<file path="src/rtl/param_seq_detector.sv">
// -----------------------------------------------------------------------------
// param_seq_detector
//
// Serial pattern detector. Accepted bits are shifted into a short history
// register; a match is flagged combinationally (Mealy) in the same cycle as
// the bit that completes the pattern. Overlapping or non-overlapping
// detection is selected per accepted bit. The target pattern can be reloaded
// at run time, which also flushes the history.
//
// Optional feature: define SEQDET_COUNT_EN to build the saturating match
// counter (match_cnt / cnt_clear). Without it match_cnt is tied to 0,
// cnt_clear is ignored and no counter flops exist.
//
// Parameters
//   WIDTH           pattern length in bits (2..16)
//   DEFAULT_PATTERN pattern loaded by reset
//   COUNT_W         match counter width
//
// Ports
//   clk           in   clock, rising edge
//   reset         in   asynchronous reset, active low
//   in_bit        in   serial data bit
//   in_valid      in   in_bit is accepted this cycle
//   pattern       in   new target pattern, MSB first in time
//   pattern_load  in   latch pattern and flush history (wins over in_valid)
//   overlap_en    in   1 = overlapping detection, 0 = non-overlapping
//   cnt_clear     in   synchronous clear of match_cnt (wins over a match)
//   out           out  match pulse, same cycle as the completing bit
//   match_cnt     out  saturating match count
// -----------------------------------------------------------------------------
module param_seq_detector #(
    parameter int                 WIDTH           = 4,
    parameter logic [WIDTH-1:0]   DEFAULT_PATTERN = WIDTH'(4'b1011),
    parameter int                 COUNT_W         = 8
) (
    input  logic               clk,
    input  logic               reset,
    input  logic               in_bit,
    input  logic               in_valid,
    input  logic [WIDTH-1:0]   pattern,
    input  logic               pattern_load,
    input  logic               overlap_en,
    input  logic               cnt_clear,
    output logic               out,
    output logic [COUNT_W-1:0] match_cnt
);

    localparam int              FILL_W   = $clog2(WIDTH);
    localparam logic [FILL_W-1:0] FILL_MAX = FILL_W'(WIDTH - 1);

    logic [WIDTH-1:0]  pat_q,  pat_d;
    logic [WIDTH-2:0]  hist_q, hist_d;   // most recent bit at LSB
    logic [FILL_W-1:0] fill_q, fill_d;   // number of valid history bits

    logic [WIDTH-1:0]  cand;
    logic              match;

    assign cand  = {hist_q, in_bit};
    assign match = in_valid & ~pattern_load & (fill_q == FILL_MAX) & (cand == pat_q);

    // Gated with reset so out is quiet while reset is held, independent of
    // the flop state.
    assign out = match & reset;

    always_comb begin
        pat_d  = pat_q;
        hist_d = hist_q;
        fill_d = fill_q;
        if (pattern_load) begin
            pat_d  = pattern;
            hist_d = '0;
            fill_d = '0;
        end else if (in_valid) begin
            if (match) begin
                if (overlap_en) begin
                    // keep the trailing bits; fill stays full so the next
                    // match can complete with a single further bit
                    hist_d = cand[WIDTH-2:0];
                end else begin
                    hist_d = '0;
                    fill_d = '0;
                end
            end else begin
                hist_d = cand[WIDTH-2:0];
                if (fill_q != FILL_MAX) begin
                    fill_d = fill_q + FILL_W'(1);
                end
            end
        end
    end

    always_ff @(posedge clk or negedge reset) begin
        if (!reset) begin
            pat_q  <= DEFAULT_PATTERN;
            hist_q <= '0;
            fill_q <= '0;
        end else begin
            pat_q  <= pat_d;
            hist_q <= hist_d;
            fill_q <= fill_d;
        end
    end

`ifdef SEQDET_COUNT_EN
    logic [COUNT_W-1:0] cnt_q, cnt_d;

    always_comb begin
        cnt_d = cnt_q;
        if (cnt_clear) begin
            cnt_d = '0;
        end else if (match && (cnt_q != {COUNT_W{1'b1}})) begin
            cnt_d = cnt_q + COUNT_W'(1);
        end
    end

    always_ff @(posedge clk or negedge reset) begin
        if (!reset) begin
            cnt_q <= '0;
        end else begin
            cnt_q <= cnt_d;
        end
    end

    assign match_cnt = cnt_q;
`else
    logic unused_cnt_clear;

    assign unused_cnt_clear = cnt_clear;
    assign match_cnt        = '0;
`endif

endmodule

</file>
<file path="config.mk">
export PLATFORM = ihp-sg13g2
export DESIGN_NAME = param_seq_detector
export DESIGN_NICKNAME = d
export VERILOG_FILES = /design/src/rtl/param_seq_detector.sv
export SDC_FILE = /design/constraint.sdc
export NUM_CORES = 1
export LEC_CHECK = 0
export BUFFER_PORTS_ARGS = -buffer_cell sg13g2_buf_4
export CAP_MARGIN = 5
export CORE_AREA = 20 20 83 86
export DETAILED_ROUTE_END_ITERATION = 8
export DIE_AREA = 0 0 103 106
export PLACE_DENSITY = 0.49
export SLEW_MARGIN = 20
export SYNTH_ARGS = -nofsm -noshare
export SYNTH_HDL_FRONTEND = slang
export SYNTH_SLANG_ARGS = --single-unit
</file>
<file path="constraint.sdc">
create_clock -name clk -period 0.8 [get_ports clk]
set_input_delay 0.08 -clock clk [delete_from_list [all_inputs] [get_ports clk]]
set_output_delay 0.08 -clock clk [all_outputs]
set_load 0.005 [all_outputs]
</file>
==> results of run 1 <==
-- per-layer routing --
| metal | part of all wire (%) | GRT usage, % |
|---|---|---|
| Metal5 | 0.71 | 0 |
| Metal4 | 0.94 | 0 |
| Metal3 | 58 | 5.04 |
| Metal2 | 40 | 3.91 |
-- synth_stat cells (all sizes together) (2+ instances only) --
| library cell | instances | area share (%) |
|---|---|---|
| nand3b | 2 | 3.0 |
| nand2 | 4 | 3.4 |
| dfrbpq | 9 | 52 |
| buf | 9 | 7.6 |
| a221oi | 4 | 6.8 |
| nor3 | 2 | 2.1 |
| nor2 | 3 | 2.5 |
| xnor2 | 3 | 5.1 |
| a21oi | 4 | 4.2 |
| nand2b | 3 | 3.2 |
-- cells by family (layout without fill, tap and decap cells) --
group	count (synthesis)	after routing
and+or+nand+nor	17	17
buffers and inverters	10	28
DFF	9	9
AOI/OAI and AO/OA	8	8
xor gates and xnor gates	4	4
other	1	8
muxes	1	1
-- worst register-to-register path: stages, from the launching register on --
cell and delay [ps]:
dfrbpq_2 200, xnor2_1 110, nor4_2 170, buf_1 120
buf_8 80, a221oi_1 70
-- stage by stage --
step / setup slack [ps] / power, W / instance area, um2
CTS: -160 / 0.000938 / 1090
global placement: -3.74 / 0.000756 / 1060
detailed placement: -18.7 / 0.000755 / 1060
finish: -160 / 0.000947 / 1150
floorplan: 30.1 / 0.000706 / 905
global route: -209 / 0.000982 / 1150
-- power by group --
part	switching, W	internal, W
Combinational	0.0000508	0.0000647
Sequential	0.0000107	0.000637
Clock	0.000106	0.0000785
Total	0.000167	0.000780
-- sequential cells by signal, indices dropped and copies added (netlist names) --
| name | flops |
|---|---|
| fill_q | 2 |
| hist_q | 3 |
| pat_q | 4 |
-- worst max path at each step --
stage,startpoint,endpoint,slack (ps)
finish,hist_q[2],out,-160
global route,hist_q[2],out,-210
CTS,pat_q[1],out,-160
detailed placement,hist_q[1],hist_q[1],-20
global placement,hist_q[1],hist_q[2],-4
floorplan,hist_q[1],hist_q[0],30
-- area by class of cell --
cell class / instances / area share, %
sequential: 9 / 39.1
inverter: 1 / 0.472
timing repair buffer: 23 / 23.0
clock buffer: 3 / 2.36
clock inverter: 1 / 0.472
multi-input combinational: 30 / 29.6
tie: 8 / 5.04
-- timing repair --
action	4_1_cts	5_1_grt
setup buffers	0	4
endpoints found under the setup margin	6	6
resized for setup	1	8
pin swaps	4	5
==> flow_summary.ini, run 1 <==
[clocking]
cts.path.max_buffers = 2
clk_latency_ps = 160
clock-sinks = 9
cts_tree = built
postCtsHoldBufs = 0
clk_pin_slew_ps = 60
root_buffer = buf_2
cts_max_level = 1
cts_buffers = 3

[worst_setup_path]
crit_path_max_incr_delay_ps = 200
path_delay_family = simple AND/OR/NAND/NOR gates
cp-start-kind = register
critPathRequiredTime_ps = 720
path_max_fanout = 2
critical_path_class = reg -> out
r2r-start = hist_q[2]
cp_cell_sequence = xnor2_1 -> nor4_2 -> and3_1 -> buf_8
reg2regPathDepth = 5
cp.depth = 4
crit_path_top_delay_cell = dfrbpq_2
worst-path-buf-inv = 1
cp.arrival_ps = 880
r2r-end = hist_q[1]
end_kind = output pin
reg2reg_slack_ps = -70

[sta]
drv_slew = 0
hold_violations = 0
fmax_ghz = 1.04
period_minus_slack_ps = 960
rsz0062_at_grt = true
relSlewSlack_pct = 94.8
fin_ws_ps = -160
setup_viol = 6
whs_ps = 55.2
drv_fanout = 0
timing.final.crit_share_pct = 120
clock_skew_ps = 0.317
worst_slew_pin_slew_ps = 130
tns_ps = -416

[layout]
multi_input_area_um2 = 341
final_nets = 87
layout_common_cells = buf_1, buf_4, tielo, dfrbpq_2
utilization_pct = 30.5
drive_gt1_share_pct = 28.0
area_growth_pct = 34.8
instances_no_fill = 75
seqCellArea_um2 = 450
final_common_cell = buf_1
n_fill_cell = 265
antenna_cells = 0

[yosys]
ys_seq_area_share_pct = 51.6
synth_area_um2 = 855
synth_simple_gate_area_share_pct = 19.3
syn_area_per_cell_um2 = 17.1
ys.flop_type = dfrbpq_1
synth-compound-area-share_pct = 11.0
synth_comb_area_leader = simple AND/OR/NAND/NOR gates
netlist_instances = 50
synthMuxAreaShare_pct = 2.12
synthDistinctLibCells = 17
ys_warn_count = 1
synth_seq_cells = 9
synth_xor_area_share_pct = 6.79

[floorplanning]
dieArea_mm2 = 0.0109
die_h_um = 106
core_area_mm2 = 0.00377
die_w_um = 103
std_cell_rows = 16
boundaryPins = 20
tap_cells = 0
initial_core_util_pct = 22.6

[global_route]
antenna_found_initial = 0
grt-ovfl-total = 0
grt_max_degree = 9
track_usage_pct = 2.29
grt_pass1_vias = 457
grt_pass1_wl_um = 2640

[route]
first_pass_iters = 4
wl_per_cell_um = 22.6
route.metal4.wl_um = 16
ant_nets = 0
vias = 404
post_drt_via_cell_ratio = 5.39
route.metal3.wl_um = 988
drt-initial-drc-count = 18
wirelength_um = 1700
drc_errors = 0
wl_metal2_um = 680

[hold_path]
min_from = pattern[3]
hold_depth = 2
hold_class = in -> reg
holdPathEnd = pat_q[3]

[power]
ir_worst_vdd_uv = 9050
power_leakage_nw = 168
power.density_mw_per_mm2 = 822

[status]
outcome = complete, but fails checks
violations = negative setup slack

[placement]
dp_cells = 68
io_buffers = 10
hpwl_um = 1340
place_congestion = 0.519

[job]
drv_cap = 0
(Power assumes the default switching activity.)
==> run 2: changes to the inputs <==
--- a/config.mk
+++ b/config.mk
@@ -8,8 +8,10 @@
 export BUFFER_PORTS_ARGS = -buffer_cell sg13g2_buf_4
 export CAP_MARGIN = 5
 export CORE_AREA = 20 20 83 86
+export CTS_BUF_LIST = sg13g2_buf_4 sg13g2_buf_8
 export DETAILED_ROUTE_END_ITERATION = 8
 export DIE_AREA = 0 0 103 106
+export GPL_TIMING_DRIVEN = 0
 export PLACE_DENSITY = 0.49
 export SLEW_MARGIN = 20
 export SYNTH_ARGS = -nofsm -noshare
==> flow_summary.ini, run 2 (synthesis gave the netlist of run 1 again) <==
[sta]
fin_ws_ps = -165
fmax_ghz = 1.04
whs_ps = 52.7
drv_slew = 0
drv_fanout = 0
setup_viol = 6
rsz0062_at_grt = true
period_minus_slack_ps = 965
relSlewSlack_pct = 91.4
hold_violations = 0
clock_skew_ps = 1.53
worst_slew_pin_slew_ps = 216
timing.final.crit_share_pct = 121

[route]
vias = 408
post_drt_via_cell_ratio = 5.30
first_pass_iters = 4
wirelength_um = 1720
route.metal3.wl_um = 975
wl_metal2_um = 736
drc_errors = 0
route.metal4.wl_um = 3
wl_per_cell_um = 22.3
drt-initial-drc-count = 18
ant_nets = 0

[clocking]
cts_max_level = 1
root_buffer = buf_4
clk_pin_slew_ps = 40
cts_tree = built
cts.path.max_buffers = 2
clock-sinks = 9
clk_latency_ps = 170
cts_buffers = 3
postCtsHoldBufs = 0

[floorplanning]
core_area_mm2 = 0.00377
die_w_um = 103
tap_cells = 0
dieArea_mm2 = 0.0109
die_h_um = 106
initial_core_util_pct = 22.6
boundaryPins = 20
std_cell_rows = 16

[layout]
antenna_cells = 0
drive_gt1_share_pct = 22.1
final_common_cell = buf_1
final_area_mm2 = 0.00115
utilization_pct = 30.6
regMostFlops = pat_q
reg.largest.list = pat_q x4, hist_q x3, fill_q x2
largest_reg_flops = 4
area_growth_pct = 35.0
layout_common_cells = buf_1, buf_4, tielo, dfrbpq_1
final_nets = 89

[job]
drv_cap = 0

[placement]
place_congestion = 0.520
io_buffers = 10
placement.cell_area_mm2 = 0.00107
hpwl_um = 1330

[worst_setup_path]
reg2reg_slack_ps = -80
reg2regPathDepth = 4
cp.arrival_ps = 880
critical_path_class = reg -> out
r2r-start = hist_q[1]
critPathRequiredTime_ps = 720
r2r-end = hist_q[2]
path_max_fanout = 3
cp-start-kind = register
end_kind = output pin

[power]
power.density_mw_per_mm2 = 869
ir_worst_vdd_uv = 5730
power_leakage_nw = 166

[status]
outcome = complete, but fails checks
violations = negative setup slack

[global_route]
grt-ovfl-total = 0
gr-usage-metal3_pct = 4.84
grt_max_degree = 9
grt_pass1_vias = 466
grt_pass1_wl_um = 2830
track_usage_pct = 2.48
grtUsagemetal2_pct = 5.06
grt-busiest-layer = Metal2
gr-usage-metal4_pct = 0
antenna_found_initial = 0

[hold_path]
min_from = pattern[1]
holdPathEnd = pat_q[1]
hold_class = in -> reg
hold_depth = 2
run 2: cell count changes in the layout (fill, tap and decap cells not counted), sizes merged:
cell,before,now
buf,26,28
run 2: metrics by stage:
stage | setup WS (ps) | TNS [ps] | total power, W | cells
4_1_cts | -180 | -498 | 0.00100 | 76
2_1_floorplan | 30.1 | 0 | 0.000706 | 57
5_1_grt | -209 | -783 | 0.00105 | 77
6_report | -165 | -493 | 0.00100 | 77
3_5_place_dp | -196 | -1040 | 0.000753 | 70
3_3_place_gp | -159 | -557 | 0.000750 | 67
run 2: area by class of cell:
class / count / area [um2]
Buffer: 9 / 65.3
Clock buffer: 3 / 43.5
Clock inverter: 1 / 5.44
Fill cell: 267 / 2620
Inverter: 1 / 5.44
Multi-Input combinational cell: 30 / 343
Sequential cell: 9 / 445
Tie cell: 8 / 58.1
Timing Repair Buffer: 16 / 189
run 2: critical path, stage by stage (launching register included):
cell	delay, ps
dfrbpq_2	200
xor2_1	110
nor4_2	160
and3_1	160
buf_4	90
run 2: routing by layer:
layer	vias to the layer above	part of all wire, %
Metal1	218	-
Metal2	188	43
Metal3	2	57
Metal4	0	0.17
Metal5	-	0
run 2: worst max path at each step:
stage | cells after the start | to | start | slack, ps
finish | 4 | out | hist_q[1] | -160
global route | 4 | out | hist_q[2] | -210
CTS | 4 | out | pat_q[3] | -180
detailed placement | 5 | hist_q[2] | in_valid | -200
global placement | 4 | out | hist_q[1] | -160
floorplan | 3 | hist_q[0] | hist_q[1] | 30
run 2: power breakdown:
part | total, W | internal (W) | switching (W)
clock network | 0.000246 | 0.000141 | 0.000105
registers | 0.000649 | 0.000636 | 0.0000126
logic | 0.000108 | 0.0000584 | 0.0000493
run 2: timing repair:
item                                    4_1_cts  5_1_grt
endpoints found under the setup margin        6        6
resized for setup                             2        1
setup buffers                                 2        1
cloned                                        0        0
pin swaps                                     3        3
==> run 3: changes to the inputs <==
--- a/config.mk
+++ b/config.mk
@@ -5,14 +5,16 @@
 export SDC_FILE = /design/constraint.sdc
 export NUM_CORES = 1
 export LEC_CHECK = 0
+export ABC_CLOCK_PERIOD_IN_PS = 800
 export BUFFER_PORTS_ARGS = -buffer_cell sg13g2_buf_4
 export CAP_MARGIN = 5
-export CORE_AREA = 20 20 83 86
+export CORE_AREA = 25 25 88 91
 export CTS_BUF_LIST = sg13g2_buf_4 sg13g2_buf_8
 export DETAILED_ROUTE_END_ITERATION = 8
-export DIE_AREA = 0 0 103 106
+export DIE_AREA = 0 0 113 116
 export GPL_TIMING_DRIVEN = 0
 export PLACE_DENSITY = 0.49
+export REMOVE_ABC_BUFFERS = 1
 export SLEW_MARGIN = 20
 export SYNTH_ARGS = -nofsm -noshare
 export SYNTH_HDL_FRONTEND = slang
==> flow_summary.ini, run 3 (synthesis gave the netlist of run 1 again) <==
[status]
outcome = complete, but fails checks
violations = negative setup slack

[sta]
drv_slew = 0
rsz0062_at_grt = true
fmax_ghz = 1.01
setup_viol = 6
drv_fanout = 0
hold_violations = 0
clock_skew_ps = 0.105
relSlewSlack_pct = 91.3
fin_ws_ps = -188
worst_slew_pin_slew_ps = 219
whs_ps = 53.4
period_minus_slack_ps = 988
timing.final.crit_share_pct = 123

[route]
first_pass_iters = 3
route.metal4.wl_um = 5
drc_errors = 0
wirelength_um = 1820
post_drt_via_cell_ratio = 5.33
wl_per_cell_um = 26.1
ant_nets = 0
vias = 373
wl_metal2_um = 929
route.metal3.wl_um = 888
drt-initial-drc-count = 17

[floorplanning]
die_w_um = 113
core_area_mm2 = 0.00401
std_cell_rows = 17
tap_cells = 0
die_h_um = 116
initial_core_util_pct = 21.3
dieArea_mm2 = 0.0131
boundaryPins = 20

[power]
ir_worst_vdd_uv = 2550
power.density_mw_per_mm2 = 894
power_leakage_nw = 184

[clocking]
cts_buffers = 3
clock-sinks = 9
cts_tree = built
cts_max_level = 1
clk_pin_slew_ps = 40
clk_latency_ps = 170
root_buffer = buf_4
cts.path.max_buffers = 2
postCtsHoldBufs = 0

[global_route]
grt-ovfl-total = 0
grt_pass1_wl_um = 2760
antenna_found_initial = 0
track_usage_pct = 2.04
grt_max_degree = 9
grt_pass1_vias = 431

[worst_setup_path]
critical_path_class = reg -> out
path_max_fanout = 3
cp-start-kind = register
cp_cell_sequence = xor2_1 -> nor4_2 -> and3_1 -> buf_4
end_kind = output pin
crit_path_max_incr_delay_ps = 190
cp.arrival_ps = 910
reg2reg_slack_ps = -100
crit_path_top_delay_cell = dfrbpq_2
critPathRequiredTime_ps = 720

[layout]
area_growth_pct = 31.6
seqCellArea_um2 = 445
multi_input_area_um2 = 348
reg.largest.list = pat_q x4, hist_q x3, fill_q x2
antenna_cells = 0
final_nets = 82
layout_common_cells = buf_4, tielo, buf_1, dfrbpq_1
final_common_cell = buf_4
drive_gt1_share_pct = 27.1
largest_reg_flops = 4
n_fill_cell = 282
regMostFlops = pat_q

[hold_path]
hold_class = in -> reg

[placement]
place_congestion = 0.484
pre_cts_slack_ps = -189
hpwl_um = 1470
io_buffers = 10

[job]
drv_cap = 0
-- run 3: changes by cell type in the layout (fill, tap and decap cells not counted), sizes merged --
cell	change
buf	-7
-- run 3: where the power goes --
| part | internal [W] | switching (W) | total (W) |
|---|---|---|---|
| logic | 0.0000595 | 0.0000493 | 0.000109 |
| clock network | 0.000141 | 0.000108 | 0.000250 |
| registers | 0.000635 | 0.0000119 | 0.000647 |
-- run 3: through the flow --
step | TNS, ps | std cells | instance area, um2 | total power [W] | utilization, %
3_3_place_gp | -514 | 58 | 985 | 0.000742 | 24.6
5_1_grt | -918 | 70 | 1120 | 0.00105 | 28.1
4_1_cts | -565 | 67 | 1070 | 0.00100 | 26.7
2_1_floorplan | 0 | 48 | 840 | 0.000695 | -
6_report | -628 | 70 | 1120 | 0.00101 | 28.1
3_5_place_dp | -996 | 62 | 1010 | 0.000747 | 25.3
-- run 3: final timing paths --
check	endpoint	startpoint	depth (start not counted)
setup reg to reg	hist_q[0]	hist_q[1]	5
hold / removal	pat_q[1]	pattern[1]	2
min in group asynchronous	pat_q[2]	reset	1
setup / recovery	out	hist_q[1]	4
max in group asynchronous	pat_q[3]	reset	2
hold reg to reg	pat_q[3]	pat_q[3]	2
-- run 3: timing repair --
item	4_1_cts	5_1_grt
setup buffers	1	3
resized for setup	1	5
endpoints found under the setup margin	6	6
pin swaps	3	3
-- run 3: worst max-delay path, delay by kind of cell, from the launching register on --
family / cells / cell delay (ps)
and+or+nand+nor: 2 / 340
DFF: 1 / 190
xor gates and xnor gates: 1 / 120
buffers and inverters: 1 / 90
-- run 3: area by class of cell --
class                   instances  area share (%)
tie cells                       8            5.16
clock buffers                   3            3.87
repair buffers                 18            19.5
flip-flops and latches          9            39.5
inverters                       1           0.484
multi-input cells              30            31.0
clock inverters                 1           0.484
-- run 3: per-layer routing --
metal / vias to the layer above / global-route usage, % / part of all wire [%]
Metal5: - / 0 / 0
Metal4: 0 / 0 / 0.27
Metal3: 2 / 3.75 / 49
Metal2: 163 / 4.43 / 51
Metal1: 208 / - / -
